This design was run with modified .lib files in place of the original ASAP7 PDK's. Gate delays, capacitances and power were changed (see the excerpt below), so these are not the results of the original ASAP7. The PDK's .lef, .gds and wire RC files are unchanged.

**config.mk**
```make
export PLATFORM = asap7
export DESIGN_NAME = seven_segment_counter
export DESIGN_NICKNAME = d
export VERILOG_FILES = /design/src/rtl/seven_segment_pkg.sv /design/src/rtl/bcd_to_segments.sv /design/src/rtl/seven_segment_counter.sv
export SDC_FILE = /design/constraint.sdc
export NUM_CORES = 1
export LEC_CHECK = 0
export BC_NLDM_LIB_FILES = /design/modified/asap7sc7p5t_AO_RVT_FF_nldm_211120.lib /design/modified/asap7sc7p5t_INVBUF_RVT_FF_nldm_220122.lib /design/modified/asap7sc7p5t_OA_RVT_FF_nldm_211120.lib /design/modified/asap7sc7p5t_SIMPLE_RVT_FF_nldm_211120.lib /design/modified/asap7sc7p5t_SEQ_RVT_FF_nldm_220123.lib
export BUFFER_PORTS_ARGS = -buffer_cell BUFx2_ASAP7_75t_R
export CAP_MARGIN = 40
export CORE_UTILIZATION = 55
export CORNER = BC
export CTS_CLUSTER_DIAMETER = 5
export CTS_CLUSTER_SIZE = 10
export DETAILED_ROUTE_END_ITERATION = 10
export PLACE_DENSITY = 0.72
export SYNTH_ARGS = -nofsm -noshare
export SYNTH_HDL_FRONTEND = slang
export SYNTH_SLANG_ARGS = --single-unit
export TNS_END_PERCENT = 30
```
**constraint.sdc**
```tcl
# times in ps, capacitances in fF
create_clock -name clk -period 460 [get_ports clk]
set_clock_uncertainty 15 [all_clocks]
set_input_delay 69 -clock clk [delete_from_list [all_inputs] [get_ports clk]]
set_output_delay 69 -clock clk [all_outputs]
set_load 1 [all_outputs]
```
**src/rtl/seven_segment_pkg.sv**
```systemverilog
// Shared constants and types for the four-digit seven-segment counter.
package seven_segment_pkg;

    localparam int unsigned SEG_W         = 7;
    localparam int unsigned DIGITS        = 4;
    localparam int unsigned CLK_HZ_DEF    = 32_000_000;
    localparam int unsigned COUNT_DIV_DEF = 32_000;
    localparam int unsigned SCAN_DIV_DEF  = 8_000;

    typedef logic [3:0] bcd_digit_t;

    // Active-high {g,f,e,d,c,b,a}; the display bus is the inverse.
    localparam logic [SEG_W-1:0] SEG_0   = 7'b0111111;
    localparam logic [SEG_W-1:0] SEG_1   = 7'b0000110;
    localparam logic [SEG_W-1:0] SEG_2   = 7'b1011011;
    localparam logic [SEG_W-1:0] SEG_3   = 7'b1001111;
    localparam logic [SEG_W-1:0] SEG_4   = 7'b1100110;
    localparam logic [SEG_W-1:0] SEG_5   = 7'b1101101;
    localparam logic [SEG_W-1:0] SEG_6   = 7'b1111101;
    localparam logic [SEG_W-1:0] SEG_7   = 7'b0000111;
    localparam logic [SEG_W-1:0] SEG_8   = 7'b1111111;
    localparam logic [SEG_W-1:0] SEG_9   = 7'b1101111;
    localparam logic [SEG_W-1:0] SEG_ERR = 7'b1000000;

endpackage

```
**src/rtl/bcd_to_segments.sv**
```systemverilog
// Combinational BCD digit to active-low seven-segment pattern; 10-15 show the g-only marker.
module bcd_to_segments
    import seven_segment_pkg::*;
(
    input  bcd_digit_t       bcd_i,
    output logic [SEG_W-1:0] segment_c
);

    logic [SEG_W-1:0] pattern_c;

    always_comb begin
        pattern_c = SEG_ERR;
        case (bcd_i)
            4'd0:    pattern_c = SEG_0;
            4'd1:    pattern_c = SEG_1;
            4'd2:    pattern_c = SEG_2;
            4'd3:    pattern_c = SEG_3;
            4'd4:    pattern_c = SEG_4;
            4'd5:    pattern_c = SEG_5;
            4'd6:    pattern_c = SEG_6;
            4'd7:    pattern_c = SEG_7;
            4'd8:    pattern_c = SEG_8;
            4'd9:    pattern_c = SEG_9;
            default: pattern_c = SEG_ERR;
        endcase
    end

    assign segment_c = ~pattern_c;

endmodule

```
**src/rtl/seven_segment_counter.sv**
```systemverilog
// Free-running 0000-9999 BCD counter shown on a multiplexed four-digit display.
module seven_segment_counter
    import seven_segment_pkg::*;
#(
    parameter int unsigned CLK_HZ    = CLK_HZ_DEF,
    parameter int unsigned COUNT_DIV = COUNT_DIV_DEF,
    parameter int unsigned SCAN_DIV  = SCAN_DIV_DEF
) (
    input  logic             clk,
    input  logic             reset_,
    output logic [SEG_W-1:0] segment_,
    output logic [DIGITS-1:0] digit_enable_
);

    localparam int unsigned CNT_W = (COUNT_DIV > 1) ? $clog2(COUNT_DIV) : 1;
    localparam int unsigned SCN_W = (SCAN_DIV > 1) ? $clog2(SCAN_DIV) : 1;

    if (COUNT_DIV == 0 || SCAN_DIV == 0 || CLK_HZ < COUNT_DIV) begin : g_bad_cfg
        $error("seven_segment_counter: invalid divider configuration");
    end

    logic [CNT_W-1:0]        cnt_q, cnt_d;
    logic [SCN_W-1:0]        scn_q, scn_d;
    logic [1:0]              ptr_q, ptr_d;
    bcd_digit_t [DIGITS-1:0] digits_q, digits_d;
    logic [SEG_W-1:0]        seg_q;
    logic [DIGITS-1:0]       en_q;
    logic                    count_tick_c;
    logic                    scan_tick_c;
    logic                    carry_c;
    bcd_digit_t              sel_digit_c;
    logic [SEG_W-1:0]        sel_seg_c;

    // Prescalers and the ripple BCD increment; index 0 is thousands, 3 is units.
    always_comb begin
        count_tick_c = (cnt_q == CNT_W'(COUNT_DIV - 1));
        scan_tick_c  = (scn_q == SCN_W'(SCAN_DIV - 1));
        cnt_d        = count_tick_c ? '0 : cnt_q + CNT_W'(1);
        scn_d        = scan_tick_c  ? '0 : scn_q + SCN_W'(1);
        ptr_d        = scan_tick_c  ? ptr_q + 2'd1 : ptr_q;
        digits_d     = digits_q;
        carry_c      = count_tick_c;
        for (int i = int'(DIGITS) - 1; i >= 0; i--) begin
            if (carry_c) begin
                if (digits_q[i] == 4'd9) begin
                    digits_d[i] = 4'd0;
                end else begin
                    digits_d[i] = digits_q[i] + 4'd1;
                    carry_c     = 1'b0;
                end
            end
        end
        sel_digit_c = digits_q[ptr_q];
    end

    bcd_to_segments u_decode (
        .bcd_i     (sel_digit_c),
        .segment_c (sel_seg_c)
    );

    // Enable and segments load together from the same pointer so they never disagree.
    always_ff @(posedge clk or negedge reset_) begin
        if (!reset_) begin
            cnt_q    <= '0;
            scn_q    <= '0;
            ptr_q    <= 2'd0;
            digits_q <= '0;
            seg_q    <= '1;
            en_q     <= '1;
        end else begin
            cnt_q    <= cnt_d;
            scn_q    <= scn_d;
            ptr_q    <= ptr_d;
            digits_q <= digits_d;
            seg_q    <= sel_seg_c;
            en_q     <= ~(DIGITS'(1) << ptr_q);
        end
    end

    assign segment_      = seg_q;
    assign digit_enable_ = en_q;

endmodule

```
**asap7_excerpts/config.mk**
```make
# Some lines of asap7/config.mk
# A value set with ?= is a default, which the design's own settings replace.
export DONT_USE_CELLS          = *x1p*_ASAP7* *xp*_ASAP7*
export DONT_USE_CELLS          += SDF* ICG*
export IO_PLACER_H             ?= M4
export IO_PLACER_V             ?= M5
export MIN_ROUTING_LAYER       ?= M2
export MIN_CLK_ROUTING_LAYER   ?= M4
export MAX_ROUTING_LAYER       ?= M7
```
**asap7_excerpts/tech.lef**
```lef
# Some lines of asap7/lef/asap7_tech_1x_201209.lef
LAYER M2
  TYPE ROUTING ;
  DIRECTION HORIZONTAL ;
  WIDTH 0.018 ;
  PITCH 0.045 0.036 ;
END M2
LAYER M3
  TYPE ROUTING ;
  DIRECTION VERTICAL ;
  PITCH 0.036 ;
  WIDTH 0.018 ;
END M3
LAYER M4
  TYPE ROUTING ;
  DIRECTION HORIZONTAL ;
  PITCH 0.048 ;
  WIDTH 0.024 ;
END M4
LAYER M5
  TYPE ROUTING ;
  DIRECTION VERTICAL ;
  PITCH 0.048 ;
  WIDTH 0.024 ;
END M5
LAYER M6
  TYPE ROUTING ;
  DIRECTION HORIZONTAL ;
  PITCH 0.064 ;
  WIDTH 0.032 ;
END M6
LAYER M7
  TYPE ROUTING ;
  DIRECTION VERTICAL ;
  PITCH 0.064 ;
  WIDTH 0.032 ;
  TYPE ROUTING ;
  DIRECTION VERTICAL ;
END M7
# Some lines of asap7/lef/asap7sc7p5t_28_R_1x_220121a.lef
SITE asap7sc7p5t
  CLASS CORE ;
  SIZE 0.054 BY 0.270 ;
END asap7sc7p5t
```
**asap7_excerpts/setRC.tcl**
```tcl
# Some lines of asap7/setRC.tcl
# kohm/um and fF/um, for estimates until the routed wires are extracted.
set_layer_rc -layer M2 -resistance 4.62311E-02 -capacitance 1.84542E-01
set_layer_rc -layer M3 -resistance 3.63251E-02 -capacitance 1.53955E-01
set_layer_rc -layer M4 -resistance 2.03083E-02 -capacitance 1.89434E-01
set_layer_rc -layer M5 -resistance 1.93005E-02 -capacitance 1.71593E-01
set_layer_rc -layer M6 -resistance 1.18619E-02 -capacitance 1.76146E-01
set_layer_rc -layer M7 -resistance 1.25311E-02 -capacitance 1.47030E-01
set_wire_rc -signal -resistance 3.23151E-02 -capacitance 1.73323E-01
set_wire_rc -clock -resistance 5.13971E-02 -capacitance 1.44549E-01
```
**asap7_excerpts/modified/cells.lib**
```liberty
/* Modified .lib (not the original ASAP7 values) */
/* Excerpt of the modified library that the flow read. Cells: for some kinds of gate, the type with
   the most instances after synthesis (run 1). Some cells of the worst setup path after layout (run
   1) are included. Delay tables are given for some arcs of that path, cut to the rows and columns
   near its slews and loads. Further tables are examples, with their first few index points only.
   Units and nominal conditions, the same in each file, are given once. Everything else is left out.
   */
/* /design/modified/asap7sc7p5t_AO_RVT_FF_nldm_211120.lib (modified) */
library (asap7sc7p5t_AO_RVT_FF_nldm_211120) {
  delay_model : table_lookup;
  capacitive_load_unit (1,ff);
  leakage_power_unit : "1pW";
  time_unit : "1ps";
  voltage_unit : "1V";
  nom_voltage : 0.77;
  lu_table_template (delay_template_7x7_x1) {
    variable_1 : input_net_transition;
    variable_2 : total_output_net_capacitance;
  }
  cell (AO21x1_ASAP7_75t_R) {
    area : 0.08748;
    leakage_power () {
      value : 77.0942;
    }
    pin (Y) {
      direction : output;
      function : "(A1 * A2) + (B)";
      timing () {
        related_pin : "A1";
        timing_sense : positive_unate;
        timing_type : combinational;
        cell_rise (delay_template_7x7_x1) {
          index_1 ("5, 10");
          index_2 ("0.72, 1.44, 2.88");
          values ( \
            "10.4597, 12.3893, 15.8454", \
            "11.2044, 13.1372, 16.5888" \
          );
        }
      }
    }
    pin (A1) {
      direction : input;
      capacitance : 0.514607;
    }
    pin (A2) {
      direction : input;
      capacitance : 0.526364;
    }
    pin (B) {
      direction : input;
      capacitance : 0.526604;
    }
  }
}
/* /design/modified/asap7sc7p5t_INVBUF_RVT_FF_nldm_220122.lib (modified) */
library (asap7sc7p5t_INVBUF_RVT_FF_nldm_211120) {
  lu_table_template (delay_template_7x7_x1) {
    variable_1 : input_net_transition;
    variable_2 : total_output_net_capacitance;
  }
  cell (BUFx2_ASAP7_75t_R) {
    area : 0.0729;
    leakage_power () {
      value : 87.8484;
    }
    pin (Y) {
      direction : output;
      function : "A";
      timing () {
        related_pin : "A";
        timing_sense : positive_unate;
        timing_type : combinational;
        cell_rise (delay_template_7x7_x1) {
          index_1 ("5, 10");
          index_2 ("1.44, 2.88, 5.76");
          values ( \
            "12.5763, 14.8429, 18.862", \
            "14.0875, 16.3483, 20.3698" \
          );
        }
      }
    }
    pin (A) {
      direction : input;
      capacitance : 0.577042;
    }
  }
  cell (INVx1_ASAP7_75t_R) {
    area : 0.04374;
    leakage_power () {
      value : 27.7238;
    }
    pin (Y) {
      direction : output;
      function : "!A";
      timing () {
        related_pin : "A";
        timing_sense : negative_unate;
        timing_type : combinational;
        cell_rise (delay_template_7x7_x1) {
          index_1 ("5, 10, 20");
          index_2 ("0.72, 1.44, 2.88");
          values ( \
            "4.06697, 5.61338, 8.64149", \
            "5.22433, 6.9302, 9.94468", \
            "6.86221, 9.12813, 12.6987" \
          );
        }
      }
    }
    pin (A) {
      direction : input;
      capacitance : 0.60167;
    }
  }
}
/* /design/modified/asap7sc7p5t_OA_RVT_FF_nldm_211120.lib (modified) */
library (asap7sc7p5t_OA_RVT_FF_nldm_211120) {
  lu_table_template (delay_template_7x7_x1) {
    variable_1 : input_net_transition;
    variable_2 : total_output_net_capacitance;
  }
  cell (OA211x2_ASAP7_75t_R) {
    area : 0.11664;
    pin (Y) {
      direction : output;
      function : "(A1 * B * C) + (A2 * B * C)";
      timing () {
        related_pin : "A2";
        timing_sense : positive_unate;
        timing_type : combinational;
        cell_fall (delay_template_7x7_x1) {
          index_1 ("40, 80, 160");
          index_2 ("1.44, 2.88");
          values ( \
            "33.2224, 36.069", \
            "41.8917, 44.9127", \
            "54.4295, 57.7295" \
          );
        }
      }
    }
    pin (A1) {
      direction : input;
      capacitance : 0.568224;
    }
    pin (A2) {
      direction : input;
      capacitance : 0.59894;
    }
    pin (B) {
      direction : input;
      capacitance : 0.458868;
    }
    pin (C) {
      direction : input;
      capacitance : 0.469624;
    }
  }
  cell (OAI21x1_ASAP7_75t_R) {
    area : 0.11664;
    leakage_power () {
      value : 52.1975;
    }
    pin (Y) {
      direction : output;
      function : "(!A1 * !A2) + (!B)";
    }
    pin (A1) {
      direction : input;
      capacitance : 1.30117;
    }
    pin (A2) {
      direction : input;
      capacitance : 1.13287;
    }
    pin (B) {
      direction : input;
      capacitance : 1.44783;
    }
  }
}
/* /design/modified/asap7sc7p5t_SIMPLE_RVT_FF_nldm_211120.lib (modified) */
library (asap7sc7p5t_SIMPLE_RVT_FF_nldm_250407) {
  lu_table_template (delay_template_7x7) {
    variable_1 : input_net_transition;
    variable_2 : total_output_net_capacitance;
  }
  power_lut_template (power_template_7x7) {
    variable_1 : input_transition_time;
    variable_2 : total_output_net_capacitance;
  }
  cell (AND2x2_ASAP7_75t_R) {
    area : 0.08748;
    cell_leakage_power : 81.3367;
    leakage_power () {
      value : 81.3367;
    }
    pin (Y) {
      direction : output;
      function : "(A * B)";
    }
    pin (A) {
      direction : input;
      capacitance : 0.542906;
    }
    pin (B) {
      direction : input;
      capacitance : 0.553931;
    }
  }
  cell (AND4x1_ASAP7_75t_R) {
    area : 0.10206;
    pin (Y) {
      direction : output;
      function : "(A * B * C * D)";
      timing () {
        related_pin : "B";
        timing_sense : positive_unate;
        timing_type : combinational;
        cell_rise (delay_template_7x7) {
          index_1 ("20, 40, 80, 160");
          index_2 ("0.72, 1.44, 2.88");
          values ( \
            "23.2168, 26.0965, 30.9288", \
            "26.3191, 29.2817, 34.2178", \
            "30.9595, 33.9873, 38.9708", \
            "37.8233, 40.9792, 46.0885" \
          );
        }
      }
    }
    pin (A) {
      direction : input;
      capacitance : 0.631286;
    }
    pin (B) {
      direction : input;
      capacitance : 0.589305;
    }
    pin (C) {
      direction : input;
      capacitance : 0.587627;
    }
    pin (D) {
      direction : input;
      capacitance : 0.604854;
    }
  }
  cell (NAND2x1_ASAP7_75t_R) {
    area : 0.08748;
    cell_leakage_power : 75.9437;
    leakage_power () {
      value : 75.9437;
    }
    pin (Y) {
      direction : output;
      function : "(!A) + (!B)";
      timing () {
        related_pin : "A";
        timing_sense : negative_unate;
        timing_type : combinational;
        cell_rise (delay_template_7x7) {
          index_1 ("5, 10");
          index_2 ("0.72, 1.44, 2.88");
          values ( \
            "6.7468, 8.48876, 11.8749", \
            "8.17276, 9.92513, 13.3343" \
          );
        }
      }
      internal_power () {
        related_pin : "B";
        rise_power (power_template_7x7) {
          index_1 ("5, 10");
          index_2 ("0.72, 1.44");
          values ( \
            "0.168345, 0.184055", \
            "0.15354, 0.167171" \
          );
        }
      }
    }
    pin (A) {
      direction : input;
      capacitance : 0.776866;
    }
    pin (B) {
      direction : input;
      capacitance : 0.777996;
    }
  }
  cell (NOR2x1_ASAP7_75t_R) {
    area : 0.08748;
    cell_leakage_power : 45.4142;
    leakage_power () {
      value : 45.4142;
    }
    pin (Y) {
      direction : output;
      function : "(!A * !B)";
      timing () {
        related_pin : "B";
        timing_sense : negative_unate;
        timing_type : combinational;
        cell_rise (delay_template_7x7) {
          index_1 ("5, 10, 20");
          index_2 ("5.76, 11.52");
          values ( \
            "27.3826, 48.4561", \
            "29.604, 50.716", \
            "34.1224, 55.2761" \
          );
        }
      }
    }
    pin (A) {
      direction : input;
      capacitance : 0.91513;
    }
    pin (B) {
      direction : input;
      capacitance : 0.92752;
    }
  }
  cell (OR3x1_ASAP7_75t_R) {
    area : 0.08748;
    cell_leakage_power : 81.5435;
    leakage_power () {
      value : 81.5435;
    }
    pin (Y) {
      direction : output;
      function : "(A) + (B) + (C)";
    }
    pin (A) {
      direction : input;
      capacitance : 0.647158;
    }
    pin (B) {
      direction : input;
      capacitance : 0.607055;
    }
    pin (C) {
      direction : input;
      capacitance : 0.639805;
    }
  }
  cell (OR4x1_ASAP7_75t_R) {
    area : 0.10206;
    pin (Y) {
      direction : output;
      function : "(A) + (B) + (C) + (D)";
      timing () {
        related_pin : "D";
        timing_sense : positive_unate;
        timing_type : combinational;
        cell_rise (delay_template_7x7) {
          index_1 ("5, 10, 20");
          index_2 ("0.72, 1.44, 2.88");
          values ( \
            "8.964, 10.6973, 13.8969", \
            "10.2099, 11.9383, 15.1302", \
            "12.2194, 13.9506, 17.1499" \
          );
        }
      }
    }
    pin (A) {
      direction : input;
      capacitance : 0.650361;
    }
    pin (B) {
      direction : input;
      capacitance : 0.607509;
    }
    pin (C) {
      direction : input;
      capacitance : 0.606211;
    }
    pin (D) {
      direction : input;
      capacitance : 0.624139;
    }
  }
  cell (TIEHIx1_ASAP7_75t_R) {
    area : 0.04374;
    cell_leakage_power : 0.761064;
    leakage_power () {
      value : 0.761064;
    }
    pin (H) {
      direction : output;
      function : "1";
    }
  }
  cell (XOR2x2_ASAP7_75t_R) {
    area : 0.16038;
    cell_leakage_power : 88.3232;
    leakage_power () {
      value : 88.3232;
    }
    pin (Y) {
      direction : output;
      function : "(A * !B) + (!A * B)";
      timing () {
        related_pin : "A";
        timing_sense : non_unate;
        timing_type : combinational;
        cell_rise (delay_template_7x7) {
          index_1 ("5, 10, 20");
          index_2 ("1.44, 2.88");
          values ( \
            "20.4197, 22.705", \
            "21.7168, 24.0057", \
            "23.9726, 26.2635" \
          );
        }
      }
      internal_power () {
        related_pin : "B";
        rise_power (power_template_7x7) {
          index_1 ("5, 10");
          index_2 ("1.44, 2.88");
          values ( \
            "0.735112, 0.74279", \
            "0.728151, 0.73738" \
          );
        }
      }
    }
    pin (A) {
      direction : input;
      capacitance : 0.806619;
    }
    pin (B) {
      direction : input;
      capacitance : 0.876209;
    }
  }
}
/* /design/modified/asap7sc7p5t_SEQ_RVT_FF_nldm_220123.lib (modified) */
library (asap7sc7p5t_SEQ_RVT_FF_nldm_220123) {
  lu_table_template (delay_template_7x7) {
    variable_1 : input_net_transition;
    variable_2 : total_output_net_capacitance;
  }
  power_lut_template (passive_power_template_7x1) {
    variable_1 : input_transition_time;
  }
  cell (DFFASRHQNx1_ASAP7_75t_R) {
    area : 0.37908;
    leakage_power () {
      value : 156.35;
    }
    pin (QN) {
      direction : output;
      function : "IQN";
      timing () {
        related_pin : "CLK";
        timing_sense : non_unate;
        timing_type : rising_edge;
        cell_fall (delay_template_7x7) {
          index_1 ("10, 20");
          index_2 ("5.76, 11.52, 23.04");
          values ( \
            "70.6684, 89.6213, 123.426", \
            "74.0906, 93.0403, 126.839" \
          );
        }
      }
    }
    pin (CLK) {
      direction : input;
      capacitance : 0.427679;
      internal_power () {
        when : "(!D * !RESETN * !SETN * !QN)";
        rise_power (passive_power_template_7x1) {
          index_1 ("5, 10");
          values ( \
            "0.291015, 0.286804" \
          );
        }
      }
    }
    pin (D) {
      direction : input;
      capacitance : 0.529915;
    }
    pin (RESETN) {
      direction : input;
      capacitance : 0.682473;
    }
    pin (SETN) {
      direction : input;
      capacitance : 0.989791;
    }
    ff (IQN,IQNN) {
      clear : "!SETN";
      clocked_on : "CLK";
      next_state : "!D";
      preset : "!RESETN";
    }
  }
}
```
Results with the modified .lib:
# ---- Yosys cells after proc, flatten, opt, wreduce, memory -nomap -nowiden
# Memories as Yosys holds them, arrays and structs flattened.
# Index checks and enable logic that the tools add are counted.
# Widths: inputs -> output; s select.
dict set report op_classes {
  add_sub_neg 7
  order_cmp 1
  n_eq_ne 6
  shift 1
  muxes 14
  n_bitwise 2
}
# operator count
set op_table {}
lappend op_table {{$mux 4} 5}
lappend op_table {{$add 4x1->4 const B} 4}
lappend op_table {{$eq 4x4->1 const B} 4}
lappend op_table {{$add 15x1->15 const B} 1}
lappend op_table {{$eq 15x15->1 const B} 1}
lappend op_table {{$mux 15} 1}
lappend op_table {{$add 13x1->13 const B} 1}
lappend op_table {{$eq 13x13->1 const B} 1}
lappend op_table {{$mux 13} 1}
lappend op_table {{$bmux 4 s2} 1}
lappend op_table {{$not 7->7} 1}
lappend op_table {{$mux 1} 6}
lappend op_table {{$not 4->4} 1}
lappend op_table {{$shl 1x2->4 const A} 1}
lappend op_table {{$lt 2x3->1 const B} 1}
lappend op_table {{$add 2x1->2 const B} 1}
dict set report word_totals {
  ff_bits 57
  romBits 112
  inputBits 2
  out_inout_bits 11
  word_cells 41
  mem_count 1
}
# memory words width rd rd_ports_with_merged_regs wr line
set mem_list {}
lappend mem_list {{(no name shown)} 16 7 1 0 0 bcd_to_segments.sv:13} ;# case (bcd_i)

# ---- Longest topological paths before layout
# Gate-level depths: netlist (run 1).
dict set report depth {
  ltp_word 5
  mapped_depth 6
  depth_no_buf 5
}

# ---- Cells and area by module
# A second synthesis (run 1) with hierarchy kept.
dict set report unflattened {
  cells_unflattened 266
  area_unflattened_um2 41.859
}
# mod instances cells_per_inst area_per_inst_um2 seq_area_each_um2
set by_module_without_submodules {}
lappend by_module_without_submodules {seven_segment_counter 1 243 39.672 21.608}
lappend by_module_without_submodules {bcd_to_segments 1 23 2.187 0.000}

# ---- Worst setup path before layout (run 1)
# Ideal clock, no wire load.
dict set report synth_path {
  path_kind {register to register}
  start {register cnt_q[0]}
  end {register digits_q[4] (netlist name)}
  setup_ps 17.8
  arrival_time_ps 189.8
  required_ps 427.2
  slack_ps 237.4
  stages_incl_launch_ff 7
  n_path_buf 1
  synth_period_minus_slack_ps 222.6
  cell_sequence {DFFASRHQNx1 -> OR4x2 -> OR2x2 -> OR4x1 -> BUFx6f -> OR3x1 -> XOR2x2}
}
dict set report synth_between {
  elab_chain_cells 3
}
# item line
set synth_rtl {}
lappend synth_rtl {{start, declared} seven_segment_counter.sv:22} ;# logic [CNT_W-1:0] cnt_q, cnt_d;
lappend synth_rtl {{start signal, assigned} seven_segment_counter.sv:71} ;# cnt_q <= cnt_d;
lappend synth_rtl {{$eq 15x15->1} seven_segment_counter.sv:36} ;# count_tick_c = (cnt_q == CNT_W'(COUNT_DIV - 1));
lappend synth_rtl {{$mux 1 (2 in series)} seven_segment_counter.sv:44} ;# if (carry_c) begin
lappend synth_rtl {{end signal, assigned} seven_segment_counter.sv:74} ;# digits_q <= digits_d;
lappend synth_rtl {{end, declared} seven_segment_counter.sv:25} ;# bcd_digit_t [DIGITS-1:0] digits_q, digits_d;
# Every way passes these cells.
# A chain may end at the register's enable or synchronous reset.

# ---- Worst setup path after layout (run 1)
dict set report layout_path {
  start {register ptr_q[0]}
  end {register seg_q[3] (netlist: segment_[3])}
}
dict set report layout_between {
  elab_chain_cells 4
}
# item line
set layout_rtl {}
lappend layout_rtl {{start, declared} seven_segment_counter.sv:24} ;# logic [1:0] ptr_q, ptr_d;
lappend layout_rtl {{start signal, assigned} seven_segment_counter.sv:73} ;# ptr_q <= ptr_d;
lappend layout_rtl {{$bmux 4 s2} seven_segment_counter.sv:53} ;# sel_digit_c = digits_q[ptr_q];
lappend layout_rtl {{$mux 4 (not written as such)} seven_segment_counter.sv:53}
lappend layout_rtl {{$mem_v2 16x7} n/a}
lappend layout_rtl {{$not 7->7} bcd_to_segments.sv:28} ;# assign segment_c = ~pattern_c;
lappend layout_rtl {{named net sel_seg_c[3]} seven_segment_counter.sv:32} ;# logic [SEG_W-1:0] sel_seg_c;
lappend layout_rtl {{end signal, assigned} seven_segment_counter.sv:75} ;# seg_q <= sel_seg_c;
lappend layout_rtl {{end, declared} seven_segment_counter.sv:26} ;# logic [SEG_W-1:0] seg_q;
# The timed path passes the listed nets, and every way through them passes these cells. The select of a mux whose other input is x is not followed.

# ---- Use of the excerpt's cells after synthesis (run 1)
# lib_cell count total_area_um2
set synth_cells_by_type {}
lappend synth_cells_by_type {DFFASRHQNx1 57 21.608}
lappend synth_cells_by_type {INVx1 28 1.225}
lappend synth_cells_by_type {NAND2x1 19 1.662}
lappend synth_cells_by_type {XOR2x2 16 2.566}
lappend synth_cells_by_type {OR3x1 16 1.400}
lappend synth_cells_by_type {AND2x2 12 1.050}
lappend synth_cells_by_type {NOR2x1 11 0.962}
lappend synth_cells_by_type {AO21x1 10 0.875}
lappend synth_cells_by_type {OAI21x1 9 1.050}
lappend synth_cells_by_type {OR4x1 8 0.816}
lappend synth_cells_by_type {OA211x2 6 0.700}
lappend synth_cells_by_type {BUFx2 4 0.292}
lappend synth_cells_by_type {AND4x1 1 0.102}
lappend synth_cells_by_type {TIEHIx1 1 0.044}
lappend synth_cells_by_type {{other types (16)} 59 7.203}
lappend synth_cells_by_type {{all cells} 257 41.553}

# ---- Slew, load and delay along the final worst setup path (run 1)
# Loads are pin plus wire capacitance. Wire resistance can move a delay away from a plain table lookup.
dict set report layout_path_start {
  path_kind {register to register}
  launch_clk_at_ps 41.3
}
# lib_cell arc edges wire_delay_in_ps input_slew_ps load_cap_fF cell_delay_ps
set layout_arcs {}
lappend layout_arcs {DFFASRHQNx1 {CLK -> QN} {rise -> fall} 0.0 18.9 16.13 104.9}
lappend layout_arcs {OA211x2 {A2 -> Y} {fall -> fall} 2.5 114.8 1.03 46.4}
lappend layout_arcs {NOR2x1 {B -> Y} {fall -> rise} 0.1 12.3 5.89 30.8}
lappend layout_arcs {AND4x1 {B -> Y} {rise -> rise} 0.6 55.3 1.59 31.6}
lappend layout_arcs {OR4x1 {D -> Y} {rise -> rise} 0.1 16.5 0.60 11.2}
dict set report layout_path_end {
  arrival_time_ps 269.6
  required_ps 471.2
  slack_ps 201.6
}

Results with the modified .lib:
==> impl_results.md, run 1 <==
- Status: complete, no violations
- Crit path largest cell delay: about 100 ps
- CP bufs+invs: 0
- Yosys warns: 1
- Fraction of layout cells with a size suffix above 1: 0.275
- Post-synthesis sequential area ratio: 0.520
- Slowest CP cell: DFFASRHQNx1
- Clk slew on worst S/H paths: around 19 ps
- Final Setup Violations: 0
- M3 wire length: around 260 µm
- Most area-consuming cells after synthesis: DFFASRHQNx1 (52%), XOR2x2 (6.2%), NAND2x1 (4.0%), XNOR2x2 (3.5%), OR3x1 (3.4%)
- Worst-margin pin slew: ~180 ps
- Die height: around 11 µm
- Reg2Reg Launch Point: ptr_q[0]$_DFFE_PN0P_
- Hold Vio Cnt, Final: 0
- Tmin final: 258 ps
- GRT Util Overall: 0.0648
- Max Freq: 3870 MHz
- Slew Viols, Final: 0
- Non-Filler Instances: 397
- Number of gates resized after CTS: 0
- Worst slew margin: 0.447
- GP Congestion: between 0.5 and 0.6
- CTS root buf: BUFx2
- Startpoint class of the critical path: register
- Iter 0 DRT Violations: 50
- DRC Markers: 0
- Final setup margin: approximately 200 ps
- Pre-CTS setup slack: slightly above 200 ps
- Synth Cell Area: between 40 and 50 µm²
- Setup TNS: 0 ps
- Hold-fix buffers, CTS: 0
- Clock latency on the worst-skew pair: 42 ps
- Synthesis-to-layout area growth: 14.8%
- Placement Rows: 31
- Hold Crit Class: in -> async
- Clock sink count: 57
- Num CTS Buffers: 9
- Utilization after layout: 0.660
- Leakage Power: roughly 19 nW
- CTS max path bufs: 2
- Critical Path End Type: register
- Core ar.: about 72 µm²
- RSZ-0062 raised after global routing: no
- Die Width: approximately 11 µm
- Max-cap violations: 0
- Port Buf Inserts: 12
- Post-DP HPWL: between 300 and 400 µm
- TritonRoute pass-1 iters: 3
- Die ar.: ~110 µm²
- CTS tree: done
- R2R depth: 4
- Placement Cell Area: about 46 µm²
- PwrDens: 4620 mW/mm²
- Most frequent cells in the layout: DFFASRHQNx1 (57), TIEHIx1 (57), INVx1 (28), BUFx2 (23), NAND2x1 (19)
- Grt total ovfl: 0
- FF-to-FF End: segment_[3]$_DFF_PN1_
- Top cell type's share of synthesized area: 0.520
- # diodes: 0
- Yosys reg bits: 57
- Sequential cell area: 21.6 µm²
- Pwr Total: roughly 0.22 mW
- WL M2: approximately 240 µm
- Design area: roughly 48 µm²
- Global-route wire length before repair: about 950 µm
- CP arrival: between 200 and 300 ps
- Worst IR drop on VDD: 1.19 mV
- Crit path kind: reg -> reg
- CP required: roughly 470 ps
- Crit-path cells: OA211x2 > NOR2x1 > AND4x1 > OR4x1
- Yosys cell types: 30
- WL final: around 550 µm
- Period utilization: 0.562
- Worst-path maximum fanout: 21
- Nets: 332
- Crit path max-delay family: flip-flops
- Fillers: about 410
- Vias in the first global route: 2229
- Largest net degree at the start of global routing: 58
- Cell count after placement: about 380
- Syn Inst Count: 257
- M4 WL: ~31 µm
- Reg2reg setup slack: a little over 200 ps
- Syn avg cell area: 0.162 µm²
- Avg WL per Cell: around 1.4 µm
- Multi-input gate area in the final layout: roughly 18 µm²
- Postcts setup bufs: 0
- # H-tree levels: 3
- Yosys top cell by area: DFFASRHQNx1
- Starting density of the core: 0.575
- DR vias: 2406
- Min Hold Slack: between 20 and 30 ps
- Number of I/O pins: 13
- Vias per std cell: 6.06
- Routed Antenna Nets: 0
-- flip-flops by register name (all words and copies together) (netlist names) --
register       count
digits_q          16
cnt_q             15
scn_q             13
segment_           7
digit_enable_      4
ptr_q              2
-- worst register-to-register path: cells and delay by family, from the launching register on --
kind             cells  stage delay, ps
AO/OA/AOI/OAI        1              49
AND/OR/NAND/NOR      3              74
flip-flops           1             105
-- per-layer routing --
metal | global-route usage | up-vias | part of all wire
M4 | 0.0202 | 18 | 0.056
M6 | 0 | 0 | 0
M5 | 0.0259 | 0 | 0.023
M7 | 0 | - | 0
M1 | - | 953 | -
M3 | 0.121 | 80 | 0.48
M2 | 0.153 | 1355 | 0.44
-- cell usage after synthesis --
cell and instances:
OR4x2 1, OR3x2 1, XOR2x2 16, AND3x1 10, NAND2x1 19, OA31x2 2, OAI22x1 4, AOI211x1 3
BUFx3 1, DFFASRHQNx1 57, AND4x1 1, NOR3x1 1, AND2x2 12, BUFx6f 1, AO21x2 2, OR5x1 4
OR4x1 8, AOI21x1 5, OA21x2 5, INVx1 28, OR2x2 9, OAI21x1 9, OR3x1 16, BUFx2 4
AO21x1 10, AO222x2 1, OA211x2 6, TIEHIx1 1, NOR2x1 11, XNOR2x2 9
-- where the power goes --
| group | leakage, nW | switching (mW) | internal (mW) |
|---|---|---|---|
| Combinational | 13.2 | 0.00682 | 0.000133 |
| Clock | 1.12 | 0.0597 | 0.0570 |
| Sequential | 4.92 | 0 | 0.0966 |
| Total | 19.3 | 0.0665 | 0.154 |
-- final cells by class --
cell class / instances / area share
sequential: 57 / 0.453
multi-input combinational: 165 / 0.381
tie: 57 / 0.0523
tap: 62 / 0.0379
clock buffer: 15 / 0.0309
inverter: 28 / 0.0257
timing repair buffer: 12 / 0.0183
clock inverter: 1 / 0.00153
-- worst max-delay path by stage --
stage | end | depth (start not counted) | from
after global routing | segment_[3]$_DFF_PN1_ | 4 | ptr_q[0]$_DFFE_PN0P_
after detailed placement | segment_[3]$_DFF_PN1_ | 4 | ptr_q[0]$_DFFE_PN0P_
final | segment_[3]$_DFF_PN1_ | 4 | ptr_q[0]$_DFFE_PN0P_
after global placement | segment_[3]$_DFF_PN1_ | 4 | ptr_q[0]$_DFFE_PN0P_
after floorplan | digits_q[4]$_DFFE_PN0P_ | 6 | cnt_q[0]$_DFF_PN0_
after CTS | segment_[3]$_DFF_PN1_ | 4 | ptr_q[0]$_DFFE_PN0P_
-- logic make-up (layout without fill, tap and decap cells) --
| logic type | after synthesis | in the layout | share of synthesized area |
|---|---|---|---|
| buffers and inverters | 34 | 56 | 0.0421 |
| flip-flops | 57 | 57 | 0.520 |
| AO/OA/AOI/OAI | 47 | 47 | 0.136 |
| XOR/XNOR | 25 | 25 | 0.0965 |
| AND/OR/NAND/NOR | 93 | 93 | 0.205 |
| other | 1 | 57 | 0.00105 |
(Power assumes the default switching activity.)
==> run 2, diff against run 1 <==
- PLACE_DENSITY: 0.72 -> 0.75
- clock period: 460 -> 225 ps (I/O delays scaled with it)
Results with the modified .lib:
==> run 2 against run 1 <==
  * Maximum frequency increased by 21%
  * Utilization increased by 3.3 points
  * Via count increased by 8.0%
  * Final area increased by 5.0%
  * Worst hold slack got worse by 24 ps
  * Setup slack got worse by 190 ps
  * Power increased by 110%
  * Register-to-register slack got worse by 190 ps
  * Routed wire length increased by 3.8%
  * Die area unchanged
  * Clock-buffer cell count unchanged
==> impl_results.md, run 2 (synthesis results as in run 1) <==
- Status: complete, no violations
- Post-DP HPWL: about 430 µm
- Clock latency on the worst-skew pair: 42 ps
- Vias in the first global route: between 2000 and 2500
- Utilization after layout: 0.693
- Crit path kind: reg -> reg
- Setup TNS: 0 ps
- Critical Path Sink: digits_q[4]$_DFFE_PN0P_
- Worst-path maximum fanout: 12
- RSZ-0062 raised after global routing: no
- # H-tree levels: 3
- FF-to-FF End: digits_q[4]$_DFFE_PN0P_
- Grt total ovfl: 0
- Synthesis-to-layout area growth: 20.5%
- Number of I/O pins: 13
- Slew Viols, Final: 0
- Worst-margin pin slew: approximately 90 ps
- Port Buf Inserts: 12
- Clk slew on worst S/H paths: around 19 ps
- Max Freq: about 4700 MHz
- Placement Rows: 31
- CP required: 237 ps
- DRC Markers: 0
- Highest metal used: M5
- Flop pwr share: 0.423
- Die height: ~11 µm
- Vias per std cell: 6.16
- CTS max path bufs: 2
- Period utilization: 0.952
- Non-Filler Instances: approximately 420
- Logic pwr share: 0.034
- Biggest register: digits_q
- Global-route wire length before repair: slightly below 1 mm
- CP arrival: between 200 and 250 ps
- Reg2Reg Launch Point: cnt_q[3]$_DFF_PN0_
- Die Width: about 11 µm
- Iter 0 DRT Violations: 38
- R2R depth: 5
- Starting density of the core: 0.575
- Most frequent cell on the critical path: OR4x2
- CTS root buf: BUFx2
- Tmin final: about 210 ps
- Clock share of power: 0.542
- Switching share of power: 0.292
- Reg2reg setup slack: between 10 and 15 ps
- Nets: about 360
- Worst Setup SP: cnt_q[3]$_DFF_PN0_
- GRT Util Overall: 0.0671
- Crit path largest cell delay: approximately 55 ps
- Die ar.: about 110 µm²
- Final Setup Violations: 0
- CTS tree: done
- Fraction of layout cells with a size suffix above 1: 0.328
- WL M2: around 230 µm
- PwrDens: 9310 mW/mm²
- Cell count after placement: 404
- # diodes: 0
- DR vias: around 2600
- Int Pwr: about 0.33 mW
- Largest net degree at the start of global routing: 46
- Hold Crit Class: in -> async
- Startpoint class of the critical path: register
- Hold Vio Cnt, Final: 0
- Core ar.: approximately 72 µm²
- Slowest CP cell: DFFASRHQNx1
- Avg WL per Cell: 1.36 µm
- Crit-path cells: OR4x2 > OR2x2 > OR4x2 > OR3x1 > XOR2x2
- Leakage Power: roughly 23 nW
- GP Congestion: 0.523
- Pwr Total: 0.466 mW
- Worst IR drop on VDD: between 2 and 2.5 mV
- NetSw: about 0.14 mW
- Worst slew margin: 0.720
- WL final: 575 µm
- Critical Path End Type: register
- Max-cap violations: 0
- Max reg flops: 16
- Num CTS Buffers: 9
- Postcts setup bufs: 0
- TritonRoute pass-1 iters: 2
- Clock sink count: 57
- Most frequent cells in the layout: DFFASRHQNx1 (57), TIEHIx1 (57), INVx1 (28), BUFx2 (24), BUFx3 (22)
- M3 wire length: about 290 µm
- M4 WL: approximately 42 µm
- Routed Antenna Nets: 0
- Top Registers: digits_q x16, cnt_q x15, scn_q x13
run 2: changes by cell type in the layout (fill, tap and decap cells not counted), sizes merged:
cell and change:
INV -1, BUF +26
run 2: critical path, delay by kind of cell, from the launching register on:
| family | cells | cell delay (ps) |
|---|---|---|
| XOR/XNOR | 1 | 20 |
| flip-flops | 1 | 55 |
| AND/OR/NAND/NOR | 4 | 107 |
run 2: final cells by class:
cell class	count	area, µm²
timing repair buffer	38	3.16
inverter	28	1.22
multi-input combinational	165	18.2
tie	57	2.49
clock buffer	15	1.62
sequential	57	21.6
fill	372	22.2
tap	62	1.81
run 2: worst min path at each step:
| stage | startpoint | endpoint | slack [ps] | depth (start not counted) |
|---|---|---|---|---|
| after floorplan | reset_ | digit_enable_[0]$_DFF_PN1_ | -13 | 0 |
| after global placement | reset_ | digits_q[11]$_DFFE_PN0P_ | 18 | 1 |
| after detailed placement | reset_ | digits_q[11]$_DFFE_PN0P_ | 18 | 1 |
| after CTS | reset_ | digits_q[11]$_DFFE_PN0P_ | 6 | 4 |
| after global routing | reset_ | digits_q[11]$_DFFE_PN0P_ | 5 | 4 |
| final | reset_ | digits_q[11]$_DFFE_PN0P_ | 6 | 4 |
run 2: metal layers:
layer / global-route usage / up-vias
M7: 0 / -
M6: 0 / 0
M5: 0.0308 / 0
M4: 0.0202 / 17
M3: 0.131 / 116
M2: 0.149 / 1461
M1: - / 1004
run 2: through the flow:
| stage | setup slack (ps) | hold WS, ps | cell area, µm² |
|---|---|---|---|
| after floorplan | 2.39 | -12.7 | 44.0 |
| after global placement | 9.37 | 17.8 | 48.2 |
| after detailed placement | 7.08 | 17.7 | 48.2 |
| after CTS | 4.49 | 5.61 | 50.1 |
| after global routing | 5.58 | 5.35 | 50.1 |
| final | 10.9 | 6.36 | 50.1 |
run 2: timing repair:
action | 4_1_cts | 5_1_grt
hold buffers | 3 | 0
setup endpoints to repair | 0 | 1
endpoints found under the hold margin | 12 | 0
resized for setup | 0 | 1
run 2: power by group through the flow:
stage / clock network [mW] / logic, mW / registers [mW]
6_report: 0.253 / 0.0160 / 0.197
5_1_grt: 0.267 / 0.0174 / 0.197
4_1_cts: 0.255 / 0.0155 / 0.197
3_5_place_dp: 0 / 0.0146 / 0.203
3_3_place_gp: 0 / 0.0145 / 0.203
2_1_floorplan: 0 / 0.00700 / 0.203
